File: src/rtl/pic_inta_pkg.sv
// Shared types and constants for the PIC interrupt-acknowledge sequencer.
package pic_inta_pkg;

  typedef enum logic [2:0] {
    IDLE = 3'd0,
    REQ  = 3'd1,
    ACK1 = 3'd2,
    GAP  = 3'd3,
    ACK2 = 3'd4,
    ACK3 = 3'd5,
    DONE = 3'd6
  } state_t;

  localparam logic [7:0] CALL_OPCODE = 8'hCD;
  localparam logic [2:0] SPURIOUS_IR = 3'd7;

  function automatic logic [7:0] onehot8(input logic [2:0] idx);
    return 8'(1) << idx;
  endfunction

endpackage

File: src/rtl/inta_edge_detect.sv
// Registers the previous INTA level and reports falling/rising edges.
module inta_edge_detect (
  input  logic clock,
  input  logic reset_n,
  input  logic inta_n,
  output logic fall,
  output logic rise
);

  logic prev;

  // Reset to the idle (high) level so release from reset never fakes an edge.
  always_ff @(posedge clock) begin
    // NOTE: sequential state uses non-blocking assignments so every register samples pre-edge values.
    if (!reset_n) prev <= 1'b1;
    else          prev <= inta_n;
  end

  assign fall = prev & ~inta_n;
  assign rise = ~prev & inta_n;

endmodule

File: src/rtl/inta_sequencer.sv
// INTA handshake controller: raises INT, counts INTA pulses, sets/clears ISR, drives vector bytes.
// Optional: define INTA_TIMEOUT_EN to abort a sequence stuck between INTA pulses.
module inta_sequencer
  import pic_inta_pkg::*;
#(
  parameter int TIMEOUT_CYCLES = 255,
  parameter int NUM_IR         = 8
) (
  input  logic              clock,
  input  logic              reset_n,
  input  logic              inta_n,
  input  logic              int_req,
  input  logic [2:0]        chosen_ir,
  input  logic              mode_8086,
  input  logic              auto_eoi,
  input  logic [4:0]        vector_base,
  input  logic [2:0]        call_addr_lo,
  input  logic [7:0]        call_addr_hi,
  output logic              int_out,
  output logic              freeze,
  output logic [NUM_IR-1:0] isr_set,
  output logic [NUM_IR-1:0] isr_clr,
  output logic [7:0]        vector_out,
  output logic              vector_oe,
  output logic              busy,
  output logic              timeout_err
);

  state_t     state;
  logic [2:0] ir;
  logic       spurious;
  logic [1:0] pulse_cnt;
  logic       fall;
  logic       rise;
  logic       timeout_hit;

  inta_edge_detect u_edge (
    .clock   (clock),
    .reset_n (reset_n),
    .inta_n  (inta_n),
    .fall    (fall),
    .rise    (rise)
  );

`ifdef INTA_TIMEOUT_EN
  localparam int TW = $clog2(TIMEOUT_CYCLES + 1);
  logic [TW-1:0] tcnt;

  // Counts only while waiting in GAP; any INTA fall restarts it.
  always_ff @(posedge clock) begin
    if (!reset_n)           tcnt <= '0;
    else if (fall)          tcnt <= '0;
    else if (state == GAP)  tcnt <= tcnt + TW'(1);
  end

  assign timeout_hit = (state == GAP) && !fall && (tcnt == TW'(TIMEOUT_CYCLES - 1));
`else
  logic unused_timeout_cfg;
  assign unused_timeout_cfg = ^TIMEOUT_CYCLES;
  assign timeout_hit        = 1'b0;
`endif

  always_ff @(posedge clock) begin
    if (!reset_n) begin
      state       <= IDLE;
      ir          <= '0;
      spurious    <= 1'b0;
      pulse_cnt   <= '0;
      int_out     <= 1'b0;
      freeze      <= 1'b0;
      isr_set     <= '0;
      isr_clr     <= '0;
      vector_out  <= '0;
      vector_oe   <= 1'b0;
      busy        <= 1'b0;
      timeout_err <= 1'b0;
    end else begin
      isr_set     <= '0;
      isr_clr     <= '0;
      timeout_err <= 1'b0;
      case (state)
        IDLE: if (int_req) begin
          state   <= REQ;
          int_out <= 1'b1;
        end
        // INT stays up even if the request vanishes; the ack resolves it as spurious IR7.
        REQ: if (fall) begin
          state      <= ACK1;
          pulse_cnt  <= 2'd1;
          int_out    <= 1'b0;
          freeze     <= 1'b1;
          busy       <= 1'b1;
          vector_out <= CALL_OPCODE;
          vector_oe  <= !mode_8086;
          if (int_req) begin
            ir       <= chosen_ir;
            spurious <= 1'b0;
            isr_set  <= onehot8(chosen_ir);
          end else begin
            ir       <= SPURIOUS_IR;
            spurious <= 1'b1;
          end
        end
        ACK1: if (rise) begin
          state     <= GAP;
          vector_oe <= 1'b0;
        end
        GAP: if (fall) begin
          vector_oe <= 1'b1;
          if (pulse_cnt == 2'd1) begin
            state      <= ACK2;
            pulse_cnt  <= 2'd2;
            vector_out <= mode_8086 ? {vector_base, ir} : {call_addr_lo, ir, 2'b00};
          end else begin
            state      <= ACK3;
            pulse_cnt  <= 2'd3;
            vector_out <= call_addr_hi;
          end
        end else if (timeout_hit) begin
          // Abort leaves the ISR bit set; software clears it with an explicit EOI.
          state       <= IDLE;
          timeout_err <= 1'b1;
          vector_oe   <= 1'b0;
          freeze      <= 1'b0;
          busy        <= 1'b0;
        end
        ACK2: if (rise) begin
          vector_oe <= 1'b0;
          if (mode_8086) begin
            state  <= DONE;
            freeze <= 1'b0;
            busy   <= 1'b0;
            if (auto_eoi && !spurious) isr_clr <= onehot8(ir);
          end else begin
            state <= GAP;
          end
        end
        ACK3: if (rise) begin
          state     <= DONE;
          vector_oe <= 1'b0;
          freeze    <= 1'b0;
          busy      <= 1'b0;
          if (auto_eoi && !spurious) isr_clr <= onehot8(ir);
        end
        DONE:    state <= IDLE;
        default: state <= IDLE;
      endcase
    end
  end

endmodule

File: config.mk
export PLATFORM = ihp-sg13g2
export DESIGN_NAME = inta_sequencer
export DESIGN_NICKNAME = d
export VERILOG_FILES = /design/src/rtl/pic_inta_pkg.sv /design/src/rtl/inta_edge_detect.sv /design/src/rtl/inta_sequencer.sv
export SDC_FILE = /design/constraint.sdc
export NUM_CORES = 1
export LEC_CHECK = 0
export ABC_AREA = 1
export BUFFER_PORTS_ARGS = -buffer_cell sg13g2_buf_4
export CORE_ASPECT_RATIO = 1.5
export CORE_MARGIN = 20
export CORE_UTILIZATION = 47
export CTS_CLUSTER_DIAMETER = 120
export DETAILED_ROUTE_END_ITERATION = 10
export GPL_TIMING_DRIVEN = 1
export HOLD_SLACK_MARGIN = 0.03
export PLACE_DENSITY = 0.79
export SLEW_MARGIN = 10
export SYNTH_ARGS = -nofsm -noshare
export SYNTH_HDL_FRONTEND = slang
export SYNTH_SLANG_ARGS = --single-unit
File: constraint.sdc
create_clock -name clock -period 1.1 [get_ports clock]
set_clock_uncertainty 0.15 [all_clocks]
set_input_delay 0.22 -clock clock [delete_from_list [all_inputs] [get_ports clock]]
set_output_delay 0.22 -clock clock [all_outputs]
set_load 0.01 [all_outputs]
# Yosys cells after proc, flatten, opt, wreduce, memory -nomap -nowiden
# Cells that the tools add are included.
dict set report word_totals {
  out_inout_bits 29
  input_bits 25
  wordCells 82
  mem_bits_rw 0
  latchBits 0
  n_memories 0
  regBits 37
  romBits 0
}
dict set report op_classes {
  n_div 0
  addsub 0
  n_bitwise 4
  n_eq_ne 14
  multipliers 0
  order_cmp 0
  n_mux 35
  reduce_logical 16
  shift 2
}
# operator n
set op_table {}
lappend op_table {{$mux W8} 8}
lappend op_table {{$pmux W8 S2} 2}
lappend op_table {{$mux W3} 8}
lappend op_table {{$pmux W3 S6} 1}
lappend op_table {{$shl A1 B3 Y8 const A} 2}
lappend op_table {{$ne A2 B2 Y1 const B} 7}
lappend op_table {{$mux W1} 10}
lappend op_table {{$reduce_and A4 Y1} 2}
lappend op_table {{$eq A3 B2 Y1 const B} 2}
lappend op_table {{$eq A3 B3 Y1 const B} 2}
lappend op_table {{$pmux W1 S3} 2}
lappend op_table {{$reduce_and A3 Y1} 2}
lappend op_table {{$reduce_and A6 Y1} 1}
lappend op_table {{$reduce_bool A3 Y1} 2}
lappend op_table {{$reduce_and A5 Y1} 1}
lappend op_table {{$mux W2} 2}
lappend op_table {{$pmux W2 S2} 1}
lappend op_table {{$reduce_bool A2 Y1} 2}
lappend op_table {{$eq A3 B1 Y1 const B} 1}
lappend op_table {{$logic_not A3 Y1} 1}
lappend op_table {{$reduce_or A3 Y1} 1}
lappend op_table {{$and A1 B1 Y1} 2}
lappend op_table {{$eq A2 B1 Y1 const B} 1}
lappend op_table {{$logic_not A1 Y1} 2}
lappend op_table {{other kinds (5)} 6}

# Logic depth before layout (Yosys ltp)
dict set report logic_depth {
  word_depth 6
  mapped_depth 8
  mapped_depth_nobuf 8
}

# Cells and area by module
# From an unflattened synthesis, not the netlist that was laid out.
dict set report unflattened {
  hier_cells 211
  area_unflattened_um2 3233.3
}
# module cells_per_inst n_inst seq_area_each_um2 area_each_um2
set by_module_without_submodules {}
lappend by_module_without_submodules {inta_sequencer 204 1 1763.6 3126.2}
lappend by_module_without_submodules {inta_edge_detect 7 1 49.0 107.0}

# Worst setup path before layout
# OpenSTA, ideal clock, no wires.
dict set report synth_path {
  kind {input -> register}
  from {input inta_n}
  to {register isr_set[0]}
  path_buffers 0
  path_stages 7
  slack_ns -0.005
  required_time_ns 0.816
  setup_time_ns 0.134
  arrival_ns 0.821
  path_cell_list {inv_2 > nand2_2 > nor2_2 > nand2_2 > nor2_2 > nand3_1 > nor3_1}
}
dict set report synth_between {
  elab_chain_len 3
}
# element line
set synth_lines {}
lappend synth_lines {{from (decl)} inta_sequencer.sv:11} ;# input logic inta_n,
lappend synth_lines {{$not A1 Y1} inta_edge_detect.sv:19} ;# assign fall = prev & ~inta_n;
lappend synth_lines {{$and A1 B1 Y1} inta_edge_detect.sv:19}
lappend synth_lines {{$reduce_and A4 Y1 (no source line)} n/a}
lappend synth_lines {{to (signal assigned)} inta_sequencer.sv:98} ;# isr_set <= onehot8(chosen_ir);
lappend synth_lines {{to (decl)} inta_sequencer.sv:21} ;# output logic [NUM_IR-1:0] isr_set,
# No other way between the ends.
# A chain may end at the register's enable or synchronous reset.

# Final worst setup path
dict set report layout_path {
  from {register state[0]}
  to {register isr_set[7]}
}
dict set report layout_between {
  elab_chain_len 2
}
# element line
set layout_lines {}
lappend layout_lines {{from (decl)} inta_sequencer.sv:29} ;# state_t state;
lappend layout_lines {{from (signal assigned)} inta_sequencer.sv:65} ;# state <= IDLE;
lappend layout_lines {{from (signal assigned)} inta_sequencer.sv:83} ;# state <= REQ;
lappend layout_lines {{from (signal assigned)} inta_sequencer.sv:88} ;# state <= ACK1;
lappend layout_lines {{$eq A3 B1 Y1} inta_sequencer.sv:81} ;# case (state)
lappend layout_lines {{$reduce_and A4 Y1 (no source line)} n/a}
# No other way between the ends.

==> impl_metrics.toml <==
[floorplanning]
initial_core_util = 0.4846
die_y_um = 141.1
core-area_um2 = 6604
die_width_um = 107.4
io_pins = 54
rows = 26
dieArea_um2 = 15150
nWellTaps = 0

[grt]
grt_usage = 0.06648
grt_pass1_vias = 1646
grt_max_degree = 9
grt_pass1_wl_mm = 10.48
overflow = 0
grt_antenna_before_repair = 0

[clock_network]
clk_latency_ns = 0.22
clockBufferDepth = 2
path_clk_slew_ns = 0.04
numCtsBuffers = 9
cts.sink_count = 37
cts-htree-levels = 3
cts_tree = "done"
cts-root-buf = "buf_4"

[synthesis]
synth_top_area_cell = "dfrbpq_1"
synth_top_cell_area_share = 0.5663
syn_area_um2 = 3201
synth_cell_type_count = 20
synth_area_leaders = "dfrbpq_1, nand2_1, nor2_1, o21ai_1, nand3_1"
synth_seq_cells = 37
avgSynthCellArea_um2 = 15.31
ys_seq_area_frac = 0.5663
yosysWarnings = 1
synth_cells = 209

[sta]
relSlewSlack = 0.9208
slew_viol_final = 0
fanout_violations = 0
rsz0062_at_grt = "yes"
worst_pin_slew_ns = 0.1985
finalHoldViolCount = 0
setup_violations = 17
period_needed_ns = 1.180
setup_slack_ns = -0.08046
hold_ws_ns = 0.06609
max_freq_mhz = 847.1
period_share = 1.073

[power_and_ir_drop]
power_density_nw_per_um2 = 715.0
p_sw_uw = 848.9
p_int_uw = 2790
p_clk_frac = 0.168
power_uw = 3639
p_seq_frac = 0.577
swShare = 0.2333
p_leak_uw = 0.1341
combPwrFrac = 0.255
peakVddDrop_mv = 6.012

[setup_path]
required_ns = 1.04
crit_type = "reg -> reg"
reg2reg_to = "isr_set[7]$_SDFF_PN0_"
r2r_slack_ns = -0.08
reg2reg_from = "state[0]$_SDFFE_PN0P_"
crit_path_max_fanout = 5
r2r_cells = 7
crit_path_start_kind = "register"
end_kind = "register"
critPathArrivalTime_ns = 1.13

[final_layout]
regArea_um2 = 1818
n_fill_cell = 293
layout-drive-gt1-share = 0.3269
nets = 388
multi_input_area_um2 = 1308
area_growth_pct = 59.01
diodes = 0

[drt]
wl_mm = 7.127
ant_nets = 0
drt-metal2-wl_mm = 4.293
viasPerCell = 4.827
drtIter0Drc = 96
firstDrtPassIters = 4
wl_per_cell_um = 19.58
dr_wl_metal3_mm = 2.722
drc = 0
dr_wl_metal4_um = 112
vias = 1757

[place]
finalWeightedCongestion = 0.5195
post-place-ws_ns = -0.1219
hpwl_mm = 5.488
portBuffers = 52

[min_path]
hp-start = "chosen_ir[2]"
hold_end = "isr_set[0]$_SDFF_PP0_"
holdPathStages = 4
worstHoldPathType = "in -> reg"

[run_status]
violations = "setup timing"
status = "complete, but fails checks"

[flow_run]
max_cap_violations = 0
-- routing by layer --
layer	global-route usage	vias to the layer above	part of all wire
Metal3	0.08964	16	0.38
Metal5	0	-	0
Metal4	0	0	0.016
Metal2	0.1869	758	0.60
Metal1	-	983	-
-- worst max-delay path by stage --
stage	end	startpoint	cells past startpoint	slack [ns]
after global routing	isr_set[7]$_SDFF_PN0_	state[0]$_SDFFE_PN0P_	7	-0.17
after CTS	isr_set[5]$_SDFF_PN0_	state[2]$_SDFFE_PN0P_	7	-0.04
after detailed placement	vector_out[6]$_SDFFE_PN0P_	inta_n	9	-0.12
final	isr_set[7]$_SDFF_PN0_	state[0]$_SDFFE_PN0P_	7	-0.08
after global placement	vector_out[3]$_SDFFE_PN0P_	inta_n	9	-0.1
after floorplan	isr_set[0]$_SDFF_PP0_	inta_n	7	-0.005
-- registers in the layout, summed over array words and instances (netlist names), 2 cells and up --
register / flops
isr_clr: 8
isr_set: 8
vector_out: 8
ir: 3
state: 3
pulse_cnt: 2
-- layout make-up --
class,instances,share of cell area
repair buffers,111,0.2709
inverters,27,0.03173
tie cells,38,0.05419
clock buffers,9,0.02567
multi-input cells,139,0.2570
flip-flops and latches,37,0.3572
clock inverters,3,0.003209
-- critical path, cell delays in order, from the launching register on --
cell and delay, ns:
dfrbpq_2 0.22, nand2_2 0.06, nor2_2 0.09, nand2_2 0.07
nor2_2 0.08, nand3_1 0.18, buf_1 0.13, nor3_2 0.07
-- metrics by stage --
step	instances	setup TNS, ns	instance area, µm²	utilization
5_1_grt	364	-1.821	5089	0.7706
4_1_cts	358	-0.07192	4861	0.7360
3_3_place_gp	332	-1.293	4512	0.6832
2_1_floorplan	245	-0.03646	3462	-
3_5_place_dp	332	-1.588	4512	0.6832
6_report	364	-0.5032	5089	0.7706
-- placed cells by master, fill, tap and decap left out --
master	instances
nor2_2	11
buf_4	64
nor2b_1	1
nor3_1	4
dfrbpq_2	3
nand2b_1	8
nand4_1	5
a21oi_1	11
nand2_1	22
inv_2	2
inv_4	2
buf_8	5
nand2_2	10
nor2b_2	1
tielo	1
nor3_2	7
nand3_1	19
dlygate4sd3_1	8
tiehi	37
o21ai_1	20
nor2_1	17
buf_2	11
dfrbpq_1	34
a21oi_2	3
inv_1	26
buf_1	32
-- power groups by stage --
stage          clock network (µW)  logic [µW]  registers, µW
4_1_cts                       631         819           2090
3_3_place_gp                    0         736           2110
2_1_floorplan                   0         373           2110
3_5_place_dp                    0         755           2110
5_1_grt                       692        1010           2110
6_report                      613         926           2100
-- synthesized netlist by cell type, drive strengths merged --
master  instances
dfrbpq         37
nand2          32
nor2           28
inv            27
o21ai          20
nand3          19
a21oi          14
nor3           11
nand2b          8
nand4           5
buf             4
nor2b           2
tiehi           1
tielo           1
-- kinds of logic after synthesis --
kind of cell	synth area share
simple gates	0.2755
flops	0.5663
other cells	0.004535
compound gates	0.09637
buf+inv	0.05726
-- repair_timing --
item                                   in CTS  in global routing
setup buffers                               7                  7
setup endpoints to repair                  18                 33
endpoints found under the hold margin      11                  1
pin swaps                                   5                 10
gates resized for setup                     8                 37
hold buffers                                7                  1
No activity file was read; power rests on OpenSTA's default activity.
